**config.mk**
```make
export PLATFORM = ihp-sg13g2
export DESIGN_NAME = b2s_tx_arbiter
export DESIGN_NICKNAME = d
export VERILOG_FILES = /design/src/rtl/b2s_tx_arbiter.sv
export SDC_FILE = /design/constraint.sdc
export NUM_CORES = 1
export LEC_CHECK = 0
export BUFFER_PORTS_ARGS = -buffer_cell sg13g2_buf_4
export CORE_ASPECT_RATIO = 1.4
export CORE_UTILIZATION = 54
export DETAILED_ROUTE_END_ITERATION = 10
export GPL_TIMING_DRIVEN = 0
export PLACE_DENSITY = 0.94
export RECOVER_POWER = 50
export SETUP_SLACK_MARGIN = 0.15
export SLEW_MARGIN = 10
export SYNTH_ARGS = -nofsm -noshare
export SYNTH_HDL_FRONTEND = slang
export SYNTH_SLANG_ARGS = --single-unit
```
**constraint.sdc**
```tcl
create_clock -name clk -period 3.25 [get_ports clk]
set_input_delay 0.4875 -clock clk [delete_from_list [all_inputs] [get_ports clk]]
set_output_delay 0.4875 -clock clk [all_outputs]
set_load 0.03 [all_outputs]
```
**src/rtl/b2s_tx_arbiter.sv**
```systemverilog
// Round-robin scheduler that shares one b2s single-wire transmitter among NREQ requesters,
// guarding each frame with a timeout watchdog and enforcing an idle gap between frames.
module b2s_tx_arbiter #(
  parameter int unsigned NREQ        = 4,
  parameter int unsigned WIDTH       = 32,
  parameter int unsigned IDW         = 2,
  parameter int unsigned CNT_W       = 16,
  parameter int unsigned GAP_CYC     = 1000,
  parameter int unsigned TIMEOUT_CYC = 65535
) (
  input  logic                    clk,
  input  logic                    rst,
  input  logic [NREQ-1:0]         req,
  input  logic [NREQ*WIDTH-1:0]   req_data,
  output logic [NREQ-1:0]         ack,
  output logic [NREQ-1:0]         err,
  output logic                    tx_start,
  output logic [WIDTH-1:0]        tx_din,
  input  logic                    tx_done,
  output logic                    busy,
  output logic [IDW-1:0]          cur_id
);

  localparam logic [CNT_W-1:0] TO_LAST  = CNT_W'(TIMEOUT_CYC - 1);
  localparam logic [CNT_W-1:0] GAP_LAST = CNT_W'(GAP_CYC - 1);
  localparam logic [IDW-1:0]   LAST_RST = IDW'(NREQ - 1);

  typedef enum logic [2:0] {
    IDLE  = 3'd0,
    ARB   = 3'd1,
    START = 3'd2,
    WAIT  = 3'd3,
    GAP   = 3'd4
  } state_e;

  state_e            state_q, state_d;
  logic [NREQ-1:0]   ack_q, ack_d;
  logic [NREQ-1:0]   err_q, err_d;
  logic              tx_start_q, tx_start_d;
  logic [WIDTH-1:0]  tx_din_q, tx_din_d;
  logic              busy_q, busy_d;
  logic [IDW-1:0]    cur_id_q, cur_id_d;
  logic [IDW-1:0]    last_q, last_d;
  logic [CNT_W-1:0]  cnt_q, cnt_d;

  logic              gnt_found;
  logic [IDW-1:0]    gnt_id;

  // Rotating search starting just after the last granted requester.
  always_comb begin : arb_c
    int unsigned idx;
    idx       = 0;
    gnt_found = 1'b0;
    gnt_id    = '0;
    for (int unsigned i = 0; i < NREQ; i++) begin
      idx = (32'(last_q) + 32'd1 + i) % NREQ;
      if (!gnt_found && req[IDW'(idx)]) begin
        gnt_found = 1'b1;
        gnt_id    = IDW'(idx);
      end
    end
  end

  always_ff @(posedge clk) begin
    if (rst) state_q <= IDLE;
    else     state_q <= state_d;
  end

  always_comb begin
    state_d = state_q;
    unique case (state_q)
      IDLE:    if (|req) state_d = ARB;
      ARB:     state_d = gnt_found ? START : IDLE;
      START:   state_d = WAIT;
      WAIT:    if (tx_done || (cnt_q == TO_LAST)) state_d = GAP;
      GAP:     if (cnt_q == GAP_LAST) state_d = IDLE;
      default: state_d = IDLE;
    endcase
  end

  // Outputs are computed one cycle ahead so they appear registered in the matching state.
  always_comb begin
    ack_d      = '0;
    err_d      = '0;
    tx_start_d = 1'b0;
    tx_din_d   = tx_din_q;
    cur_id_d   = cur_id_q;
    last_d     = last_q;
    cnt_d      = cnt_q;
    busy_d     = (state_d != IDLE);
    unique case (state_q)
      ARB: begin
        if (gnt_found) begin
          tx_din_d   = req_data[32'(gnt_id) * WIDTH +: WIDTH];
          cur_id_d   = gnt_id;
          last_d     = gnt_id;
          tx_start_d = 1'b1;
        end
      end
      START: cnt_d = '0;
      WAIT: begin
        if (tx_done) begin
          ack_d[cur_id_q] = 1'b1;
          cnt_d           = '0;
        end else if (cnt_q == TO_LAST) begin
          ack_d[cur_id_q] = 1'b1;
          err_d[cur_id_q] = 1'b1;
          cnt_d           = '0;
        end else begin
          cnt_d = cnt_q + CNT_W'(1);
        end
      end
      GAP: begin
        if (cnt_q == GAP_LAST) cnt_d = '0;
        else                   cnt_d = cnt_q + CNT_W'(1);
      end
      default: ;
    endcase
  end

  always_ff @(posedge clk) begin
    if (rst) begin
      ack_q      <= '0;
      err_q      <= '0;
      tx_start_q <= 1'b0;
      tx_din_q   <= '0;
      busy_q     <= 1'b0;
      cur_id_q   <= '0;
      last_q     <= LAST_RST;
      cnt_q      <= '0;
    end else begin
      ack_q      <= ack_d;
      err_q      <= err_d;
      tx_start_q <= tx_start_d;
      tx_din_q   <= tx_din_d;
      busy_q     <= busy_d;
      cur_id_q   <= cur_id_d;
      last_q     <= last_d;
      cnt_q      <= cnt_d;
    end
  end

  assign ack      = ack_q;
  assign err      = err_q;
  assign tx_start = tx_start_q;
  assign tx_din   = tx_din_q;
  assign busy     = busy_q;
  assign cur_id   = cur_id_q;

endmodule

```
**Word level (Yosys, flattened, before mapping)**

Index checks and enable logic that the tools add are counted.

- RAM bits: 0
- Bits in registers: 65
- Memory bits (read-only): 0
- Word-level logic and storage cells: 75
- Memories kept: 0
- Latch bits: 0

- Add/sub/neg operators: 5
- Reduce and logical (&&, ||, !) cells: 16
- Multiplexer cells: 30
- Shift-type cells: 1
- Bitwise logic cells: 2
- Multiply operators: 0
- Magnitude comparators: 6
- Eq/ne operators: 6
- Div/mod/pow operators: 0

Operators by type and width:

| kind | number |
|---|---|
| $shiftx A128 B8 Y32 | 1 |
| $mux W16 | 3 |
| $pmux W16 S3 | 1 |
| $add A16 B1 Y16 const B | 1 |
| $eq A16 B10 Y1 const B | 1 |
| $eq A16 B16 Y1 const B | 1 |
| $lt A2 B3 Y1 const B | 5 |
| $pmux W3 S5 | 1 |
| $mux W1 | 10 |
| $mux W2 | 5 |
| $mux W3 | 3 |
| $bmux W1 S2 | 4 |
| $mux W4 | 2 |
| $eq A3 B2 Y1 const B | 2 |
| $reduce_bool A3 Y1 | 2 |
| $add A2 B1 Y2 const B | 2 |
| $add A2 B2 Y2 const B | 2 |
| $logic_and A1 B1 Y1 | 4 |
| $reduce_or A2 Y1 | 2 |
| $reduce_or A4 Y1 | 1 |
| $eq A3 B1 Y1 const B | 1 |
| $eq A3 B3 Y1 const B | 1 |
| $logic_not A1 Y1 | 3 |
| $logic_not A3 Y1 | 1 |
| 6 further kinds | 7 |

**Logic depth before layout (Yosys ltp)**

Gate-level depths: netlist (run 1).

- Depth after elaboration: 16
- Gate-level depth with buffers: 9
- Depth with buffers taken out: 6

**Worst setup path after synthesis (run 1)**

Ideal clock, no wire load.

- Path type: input -> register
- Start: input port req[1]
- End: register tx_din_q[10] (netlist: tx_din[10])
- Data arrival time: 1.342 ns
- Stages on the path: 9
- Path slack: 1.781 ns
- Required time: 3.124 ns
- Path through: nor2b_1 -> o21ai_1 -> nand3_1 -> buf_1 -> buf_4 -> buf_2 -> mux2_1 -> a22oi_1 -> o21ai_1

- Word-level cells in the longest chain between the ends: 13
- Elaborated cells on any way between the ends: 24
- Classes of those cells: shift: 1; mux: 16; reduce/logical: 7

Ends and longest elaborated chain:

| element | RTL line | RTL |
|---|---|---|
| start, declared | 13 | `input logic [NREQ-1:0] req,` |
| $bmux W1 S2 | 57 | `if (!gnt_found && req[IDW'(idx)]) begin` |
| $mux W1 (not written as such) | 57 |  |
| $mux W1 | 57 |  |
| $logic_not A1 Y1 | 57 |  |
| $logic_and A1 B1 Y1 | 57 |  |
| $mux W1 | 57 |  |
| $logic_not A1 Y1 | 57 |  |
| $logic_and A1 B1 Y1 | 57 |  |
| $mux W1 | 57 |  |
| $logic_not A1 Y1 | 57 |  |
| $logic_and A1 B1 Y1 | 57 |  |
| $mux W2 / $mux W1 (equally long branches) | 57 |  |
| $shiftx A128 B8 Y32 / $reduce_and A2 Y1 (equally long branches) | -- |  |
| end signal, assigned | 135 | `tx_din_q <= tx_din_d;` |
| end, declared | 40 | `logic [WIDTH-1:0] tx_din_q, tx_din_d;` |

Several ways; a longest one is shown, not always the timed one. The select of a mux whose other input is x is not followed.
A chain may end at the register's enable or synchronous reset.

**Worst setup path after layout (run 1)**

- Start: register state_q[2]
- End: register tx_din_q[5] (netlist: tx_din[5])

- Word-level cells in the longest chain between the ends: 2

Ends and longest elaborated chain:

| element | RTL line | RTL |
|---|---|---|
| start, declared | 36 | `state_e state_q, state_d;` |
| start signal, assigned | 66 | `else state_q <= state_d;` |
| $eq A3 B1 Y1 | 91 | `unique case (state_q)` |
| $reduce_and A2 Y1 (no source line) | -- |  |

No other way between the ends.

==> impl_metrics.ini, run 1 <==
[setup_path]
start_kind = register
path_buf_inv = 6
cp-startpoint = state_q[2]
arrival_ns = 2.25
crit_type = register to register
cp_cell_sequence = buf_1 > nor3_1 > and2_1 > dlygate4sd3_1 > buf_1 > and3_1 > buf_2 > buf_4 > buf_1 > a22oi_1 > o21ai_1
slowest_delay_ns = 0.38
cp.depth = 11
path_common_cell = buf_1
crit_slowest_cell = dlygate4sd3_1
rr_startpoint = state_q[2]
worstPathRequired_ns = 3.45
critPathMaxFanout = 8
ff2ff_path_depth = 11
critical-path-top-delay-family = buffers and inverters
end_kind = register

[clock_network]
post_cts_resized = 0
insertion_delay_ns = 0.34
numCtsBuffers = 17
cts_setup_buffers = 0
hold_buffers = 0
clock_path_buffers = 2
cts_tree = built
cts-root-buf = buf_4
clk_pin_slew_ns = 0.03
cts_max_level = 4
cts.sinks = 65

[sta]
setup_tns_ns = 0
drv_fanout = 1
grt_setup_unrepaired = no
slew_headroom_pct = 86.4
slew_violations = 0
tightest_slew_ns = 0.341
worst_slack_ns = 1.19
worst_clock_skew_ns = 0.00830
finalHoldViolCount = 0
fmax_mhz = 486
fin_crit_sh_pct = 63.3
setup-violations-final = 0
period_needed_ns = 2.06

[grt]
grt.total_usage_pct = 12.3
grt_max_degree = 17
grt.overflow.total = 0
grt_pass1_wl_um = 29400
first_global_vias = 3961
grt_antenna_before_repair = 0

[floorplan]
initial_core_util_pct = 54.9
io_pins = 179
die_width_um = 131
tap_cells = 0
dieArea_um2 = 22100
core_um2 = 12600
die_height_um = 169
fp-row-count = 35

[detailed_routing]
viasPerCell = 5.77
drt_iter0_markers = 286
wl_metal2_um = 11200
routedWlPerCell_um = 28.8
vias = 3995
ant_nets = 0
wl_um = 19900
dr.pass1.iters = 5
route.detailed.drc = 0
routed-wl-metal3_um = 7410
wl_metal4_um = 1270

[logic_synthesis]
yosys.area.top_type = dfrbpq_1
ys_top_cells_by_area = dfrbpq_1, mux2_1, o21ai_1
ys_seq_area_share_pct = 45.9
yosysTopAreaCellShare_pct = 45.9
yosys_warnings = 1
syn_avg_cell_area_um2 = 17.6
synth_seq_cells = 65
synth_cells = 395
synth_area_um2 = 6940
ys_types = 32

[final_layout]
fin_util_pct = 81.4
area_growth_pct = 48.1
fin_area_um2 = 10300
final_nets = 814
fillers = 473
diodes = 0
drive_gt1_share_pct = 25.3
final_cell_mix = buf_4, buf_1, mux2_1, dfrbpq_1, tiehi
final_common_cell = buf_4

[place]
dp_hpwl_um = 16400
numPortBuffers = 178
place_ws_ns = 1.12
placed_area_um2 = 10200
gp_congestion = 0.610

[status]
violations = fanout limit
status = finished with violations

[pwr]
powerDensity_nw_per_um2 = 231
ir_drop_uv = 1430
power.leakage_nw = 240

[hold_path]
hold_path.class = register to register
whs_path_depth = 2
hp-start = tx_din[27]

[flow_run]
maxCapViolations = 0
## logic make-up (layout without fill, tap and decap cells)
kind of cell / count (synthesis) / after routing / synth area share, %
AO/OA/AOI/OAI: 83 / 83 / 11.9
XOR/XNOR: 15 / 15 / 3.14
buffers and inverters: 35 / 268 / 6.12
flip-flops: 65 / 65 / 45.9
multiplexers: 65 / 65 / 17.0
other: 1 / 65 / 0.105
AND/OR/NAND/NOR: 131 / 131 / 15.9
## where the power goes
group | internal (mW) | switching [mW]
Clock | 0.385 | 0.245
Sequential | 1.18 | 0.0307
Combinational | 0.261 | 0.268
Total | 1.83 | 0.544
## flip-flops by register name, indices dropped and copies added, names as in the netlist, 2 cells and up
| signal | flops |
|---|---|
| last_q | 2 |
| ack | 4 |
| cur_id | 2 |
| err | 4 |
| state_q | 3 |
| tx_din | 32 |
| cnt_q | 16 |
## final timing paths
kind / endpoint / slack, ns
setup / recovery: tx_din[5] / 1.19
hold / removal: tx_din[27] / 0.29
setup reg to reg: tx_din[5] / 1.19
hold reg to reg: tx_din[27] / 0.29
## stage by stage
step / hold WS [ns] / total power, mW / cells
after floorplan: 0.305 / 1.54 / 459
after global placement: 0.283 / 1.75 / 637
after detailed placement: 0.289 / 1.79 / 660
after CTS: 0.298 / 2.42 / 692
after global routing: 0.305 / 2.46 / 692
final: 0.289 / 2.37 / 692
## per-layer routing
metal   vias to the layer above  track usage [%]  part of all wire, %
Metal1                     1958                -                    -
Metal2                     1864             35.8                   56
Metal5                        -                0                    0
Metal3                      173             15.7                   37
Metal4                        0            0.863                  6.4
## synth_stat cells
library cell  number
nor2b_2            1
a221oi_1           2
a22oi_1           32
nor3_2             4
nand2_2            1
xor2_1             9
and3_1             1
xnor2_1            6
buf_2              7
buf_4              3
nor2_2             1
dfrbpq_1          65
mux2_1            65
and4_1             1
nand3_1            8
or2_2              1
nand4_1            6
nor2_1            36
buf_8              9
a21oi_1            8
nor3_1             7
buf_1             10
inv_1              6
nor2b_1            6
tiehi              1
nand2_1           46
o21ai_1           40
nor4_1             3
or2_1              1
a21oi_2            1
nand2b_1           5
and2_1             3
## worst reg2reg max path, stage delays in order, from the launching register on
cell and delay, ns:
dfrbpq_1 0.17, buf_1 0.12, nor3_1 0.19, and2_1 0.13
dlygate4sd3_1 0.38, buf_1 0.19, and3_1 0.16, buf_2 0.11
buf_4 0.11, buf_1 0.17, a22oi_1 0.12, o21ai_1 0.07
## final cells by class
class | instances | area, µm² | share of cell area (%)
buffer | 29 | 368 | 3.58
tie | 65 | 472 | 4.59
inverter | 6 | 32.7 | 0.318
timing repair buffer | 201 | 2450 | 23.8
clock buffer | 17 | 392 | 3.81
multi-input combinational | 294 | 3310 | 32.2
sequential | 65 | 3180 | 31.0
clock inverter | 15 | 81.6 | 0.794
Note: power is estimated with default switching activity, not from simulation.
==> inputs of run 2 (changes only) <==
--- a/config.mk
+++ b/config.mk
@@ -5,12 +5,13 @@
 export SDC_FILE = /design/constraint.sdc
 export NUM_CORES = 1
 export LEC_CHECK = 0
+export ABC_AREA = 1
 export BUFFER_PORTS_ARGS = -buffer_cell sg13g2_buf_4
 export CORE_ASPECT_RATIO = 1.4
-export CORE_UTILIZATION = 54
+export CORE_UTILIZATION = 52
 export DETAILED_ROUTE_END_ITERATION = 10
 export GPL_TIMING_DRIVEN = 0
-export PLACE_DENSITY = 0.94
+export PLACE_DENSITY = 0.89
 export RECOVER_POWER = 50
 export SETUP_SLACK_MARGIN = 0.15
 export SLEW_MARGIN = 10
==> constraint.sdc (replaced) <==
create_clock -name clk -period 1.94 [get_ports clk]
set_input_delay 0.291 -clock clk [delete_from_list [all_inputs] [get_ports clk]]
set_output_delay 0.291 -clock clk [all_outputs]
set_load 0.03 [all_outputs]
==> run 2 against run 1 <==
The flow still finishes with violations (fanout limit); critical path depth grew 8; register-to-register slack lost 1.2 ns; final area grew 21%.
==> impl_metrics.ini, run 2 <==
[sta]
slew_violations = 0
worst_clock_skew_ns = 0.00989
fmax_mhz = 520
tightest_slew_ns = 0.273
setup-violations-final = 0
slew_headroom_pct = 89.1
period_needed_ns = 1.92
finalHoldViolCount = 0
worst_slack_ns = 0.0177
fin_crit_sh_pct = 99.1
drv_fanout = 1
grt_setup_unrepaired = yes

[clock_network]
hold_buffers = 0
numCtsBuffers = 17
clk_pin_slew_ns = 0.03
clock_path_buffers = 2
cts.sinks = 65
cts_max_level = 4
cts-root-buf = buf_8
insertion_delay_ns = 0.30
cts_tree = built

[pwr]
p_clk_share_pct = 17.7
internal_power_mw = 6.31
p_sw_share_pct = 37.7
p_switching_mw = 3.83
ir_drop_uv = 12300
combPwrFrac_pct = 58.2
power_frac_seq_pct = 24.2
power.leakage_nw = 281
powerDensity_nw_per_um2 = 815
total_power_mw = 10.1

[detailed_routing]
ant_nets = 0
route.detailed.drc = 0
vias = 5673
viasPerCell = 6.05
wl_metal4_um = 4000
routedWlPerCell_um = 29.2
routed-wl-metal3_um = 9480
wl_metal2_um = 13800
wl_um = 27400
drt_iter0_markers = 476
dr.pass1.iters = 4

[status]
violations = fanout limit
status = finished with violations

[setup_path]
arrival_ns = 2.09
end_kind = register
crit_type = register to register
rrSetupSlack_ns = 0.02
start_kind = register
critPathMaxFanout = 8
worstPathRequired_ns = 2.11

[floorplan]
dieArea_um2 = 25200
initial_core_util_pct = 53.2
fp-row-count = 38
tap_cells = 0
core_um2 = 14900
die_height_um = 181
io_pins = 179
die_width_um = 139

[final_layout]
fin_area_um2 = 12400
fin_util_pct = 83.6
diodes = 0
largest_register_ffs = 32
fin_cells = 937
area_growth_pct = 57.1
final_cell_mix = nand2_1, buf_4, buf_1
final_nets = 1059
drive_gt1_share_pct = 27.4
final_common_cell = nand2_1

[logic_synthesis]
yosysTopAreaCellShare_pct = 40.2
synth_seq_cells = 65
syn_avg_cell_area_um2 = 13.0
ys_seq_area_share_pct = 40.2
ys.flop_type = dfrbpq_1
yosysMostFrequentCell = nand2_1
synth_cells = 610
synth_area_um2 = 7920
ys_top_cells_by_area = dfrbpq_1, nand2_1, nand3_1
ys_types = 29
yosys.area.top_type = dfrbpq_1
yosys_warnings = 1
ys_top_cells_by_count = nand2_1, nand3_1, dfrbpq_1, nor2b_1, inv_1

[grt]
grt_antenna_before_repair = 0
grt_pass1_wl_um = 35600
grt.total_usage_pct = 12.8
grt.overflow.total = 0
first_global_vias = 5038
grt_max_degree = 17

[place]
place_ws_ns = -0.465
dp_hpwl_um = 19000
dp_cells = 885
gp_congestion = 0.590
numPortBuffers = 178
placed_area_um2 = 11200

[hold_path]
hold_path.class = input pin to register

[flow_run]
maxCapViolations = 0
-- run 2: kinds of logic (layout without fill, tap and decap cells) --
kind of cell / count (synthesis) / in the layout / synth area share [%]
buf+inv: 75 / 338 / 9.34
flops: 65 / 65 / 40.2
compound gates: 59 / 59 / 6.85
simple gates: 404 / 404 / 42.4
other cells: 1 / 65 / 0.0916
xor+xnor: 6 / 6 / 1.10
-- run 2: worst paths after layout --
| check | startpoint | to | cells after the start |
|---|---|---|---|
| max reg2reg | last_q[0] | tx_din[16] | 19 |
| max | last_q[0] | tx_din[16] | 19 |
| min | req_data[75] | tx_din[11] | 4 |
| min reg2reg | tx_din[4] | tx_din[4] | 2 |
-- run 2: area by class of cell --
cell class                      instances  area (µm²)
Clock inverter                         15        81.6
Buffer                                 37         613
Fill cell                             535        2450
Multi-Input combinational cell        469        4100
Inverter                               38         216
Tie cell                               65         472
Sequential cell                        65        3190
Clock buffer                           17         749
Timing Repair Buffer                  231        3020
-- run 2: stage by stage --
step           hold slack [ns]  setup TNS (ns)
5_1_grt                  0.244          -0.644
6_report                 0.257               0
3_5_place_dp             0.308           -6.88
3_3_place_gp             0.301               0
4_1_cts                  0.250               0
2_1_floorplan            0.298               0
-- run 2: repair_timing --
item | 4_1_cts | 5_1_grt
endpoints found under the setup margin | 34 | 33
setup buffers | 9 | 11
pin swaps | 5 | 35
resized for setup | 25 | 67
-- run 2: critical path: stages, from the launching register on --
cell      delay [ns]
dfrbpq_2        0.20
buf_16          0.08
buf_16          0.07
xor2_1          0.12
nor2_2          0.11
buf_1           0.09
buf_1           0.08
buf_1           0.08
inv_1           0.04
o21ai_1         0.05
nor2b_2         0.17
inv_1           0.06
nor2_2          0.11
nor2_2          0.12
buf_8           0.10
buf_8           0.09
nand2_2         0.03
nand2_1         0.06
nand2_1         0.06
nand2_1         0.08
-- run 2: layer usage --
layer,vias to the layer above,share of wire [%],global-route usage [%]
Metal5,-,0.29,0
Metal4,11,15,1.04
Metal3,460,35,16.1
Metal2,2605,50,36.7
Metal1,2597,-,-
-- run 2: power groups by stage --
stage	Combinational (mW)	Sequential, mW	Clock (mW)
2_1_floorplan	2.62	2.70	0
3_3_place_gp	3.91	2.45	0
3_5_place_dp	4.32	2.47	0
4_1_cts	4.65	2.45	1.79
5_1_grt	6.25	2.47	1.88
6_report	5.90	2.45	1.79
==> inputs of run 3 (changes only) <==
--- a/config.mk
+++ b/config.mk
@@ -8,10 +8,10 @@
 export ABC_AREA = 1
 export BUFFER_PORTS_ARGS = -buffer_cell sg13g2_buf_4
 export CORE_ASPECT_RATIO = 1.4
-export CORE_UTILIZATION = 52
+export CORE_UTILIZATION = 30
 export DETAILED_ROUTE_END_ITERATION = 10
 export GPL_TIMING_DRIVEN = 0
-export PLACE_DENSITY = 0.89
+export PLACE_DENSITY = 0.58
 export RECOVER_POWER = 50
 export SETUP_SLACK_MARGIN = 0.15
 export SLEW_MARGIN = 10
==> run 3 against run 2 <==
The flow still finishes with violations (fanout limit); clock power barely moved; final area barely moved; die area grew 55%; sequential share of layout area barely moved; non-clock buffer count is 13 higher; core utilization decreased by 35 points; total power down 6.5%; fmax grew 8.9%; worst hold slack worse by 0.0076 ns; global-route usage is 4.8 points lower; sequential power hardly changed; via count fell by 15%; largest cell class unchanged.
==> impl_metrics.ini, run 3 (synthesis gave the netlist of run 2 again) <==
[detailed_routing]
viasPerCell = 5.05
route.detailed.drc = 0
dr.pass1.iters = 4
ant_nets = 0
routedWlPerCell_um = 24.5
drt_iter0_markers = 210
wl_um = 23300
vias = 4795

[setup_path]
worstPathRequired_ns = 2.12
critPathMaxFanout = 8
start_kind = register
cp-startpoint = last_q[0]
arrival_ns = 1.94
r2r-end = tx_din[17]
end_kind = register
ff2ff_path_depth = 19
cp-endpoint = tx_din[17]
rrSetupSlack_ns = 0.17
crit_type = register to register
rr_startpoint = last_q[0]

[sta]
worst_clock_skew_ns = 0.00660
slew_violations = 0
period_needed_ns = 1.77
finalHoldViolCount = 0
tightest_slew_ns = 0.251
grt_setup_unrepaired = yes
fin_crit_sh_pct = 91.0
slew_headroom_pct = 90.0
drv_fanout = 1
setup-violations-final = 0
whs_ns = 0.249
fmax_mhz = 566

[pwr]
power.leakage_nw = 920
powerDensity_nw_per_um2 = 762
total_power_mw = 9.49
ir_drop_uv = 14500

[final_layout]
area_growth_pct = 57.1
final_common_cell = nand2_1
drive_gt1_share_pct = 28.6
fillers = 1605
diodes = 0
final_cell_mix = nand2_1, buf_4, buf_1
largest_register_ffs = 32
final_nets = 1072
multiInputGateArea_um2 = 4130
regArea_um2 = 3190
fin_util_pct = 48.1

[grt]
grt_max_degree = 17
grt.overflow.total = 0
grt_pass1_wl_um = 34200
grt.total_usage_pct = 7.99
first_global_vias = 4914
grt_antenna_before_repair = 0

[floorplan]
die_width_um = 172
tap_cells = 0
initial_core_util_pct = 30.6
io_pins = 179
die_height_um = 227
fp-row-count = 50
core_um2 = 25900
dieArea_um2 = 39200

[clock_network]
cts_max_level = 4
hold_buffers = 0
clk_pin_slew_ns = 0.03
clock_path_buffers = 2
numCtsBuffers = 17
cts.sinks = 65
insertion_delay_ns = 0.29
cts-root-buf = buf_8
cts_tree = built

[flow_run]
maxCapViolations = 0

[status]
status = finished with violations
violations = fanout limit

[hold_path]
hold_path.class = input pin to register
whs_path_depth = 4

[place]
numPortBuffers = 178
dp_hpwl_um = 19000
gp_congestion = 0.594
-- run 3: metrics by stage --
stage	TNS [ns]	instance area, µm²	std cells	setup WS, ns
finish	0	12400	950	0.174
CTS	0	12200	929	0.143
global route	0	12400	950	0.0650
detailed placement	-10.60	11200	885	-0.571
floorplan	0	8390	674	0.523
global placement	0	11000	852	0.214
-- run 3: layer usage --
layer	routed length [µm]	vias up	GRT usage [%]
Metal3	9250	92	11.7
Metal4	576	4	0
Metal2	13400	2083	21.1
Metal5	26	-	0
Metal1	-	2616	-
-- run 3: area by class of cell --
cell class	count	area share, %
repair buffers	244	24.5
inverters	38	1.78
multi-input cells	469	33.2
clock inverters	15	0.656
clock buffers	17	6.02
flip-flops and latches	65	25.6
tie cells	65	3.79
plain buffers	37	4.53
-- run 3: critical path, cell delays in order, from the launching register on --
cell	delay (ns)
dfrbpq_2	0.21
buf_16	0.08
buf_16	0.07
xor2_1	0.13
nor2_2	0.09
nor2_2	0.07
buf_2	0.10
nand2_2	0.06
nand2_2	0.04
buf_8	0.08
nand2_2	0.07
buf_8	0.09
buf_16	0.08
buf_16	0.07
buf_16	0.07
buf_16	0.07
buf_16	0.07
nor2b_2	0.04
o21ai_1	0.09
nand2_1	0.05
-- run 3: repair_timing --
action | in CTS | in global routing
gates resized for setup | 29 | 66
setup buffers | 12 | 21
endpoints found under the setup margin | 34 | 34
pin swaps | 11 | 27
-- run 3: worst min path at each step --
stage / end / startpoint / slack, ns
2_1_floorplan: cnt_q[14] / cnt_q[14] / 0.30
3_3_place_gp: tx_din[14] / tx_din[14] / 0.30
3_5_place_dp: tx_din[14] / tx_din[14] / 0.30
4_1_cts: tx_din[28] / req_data[124] / 0.24
5_1_grt: tx_din[29] / req_data[93] / 0.25
6_report: tx_din[28] / req_data[124] / 0.25
-- run 3: where the power goes --
part	internal [mW]	total, mW	switching [mW]
clock network	1.26	1.79	0.536
logic	2.45	5.26	2.81
registers	2.31	2.43	0.126
total	6.01	9.49	3.47
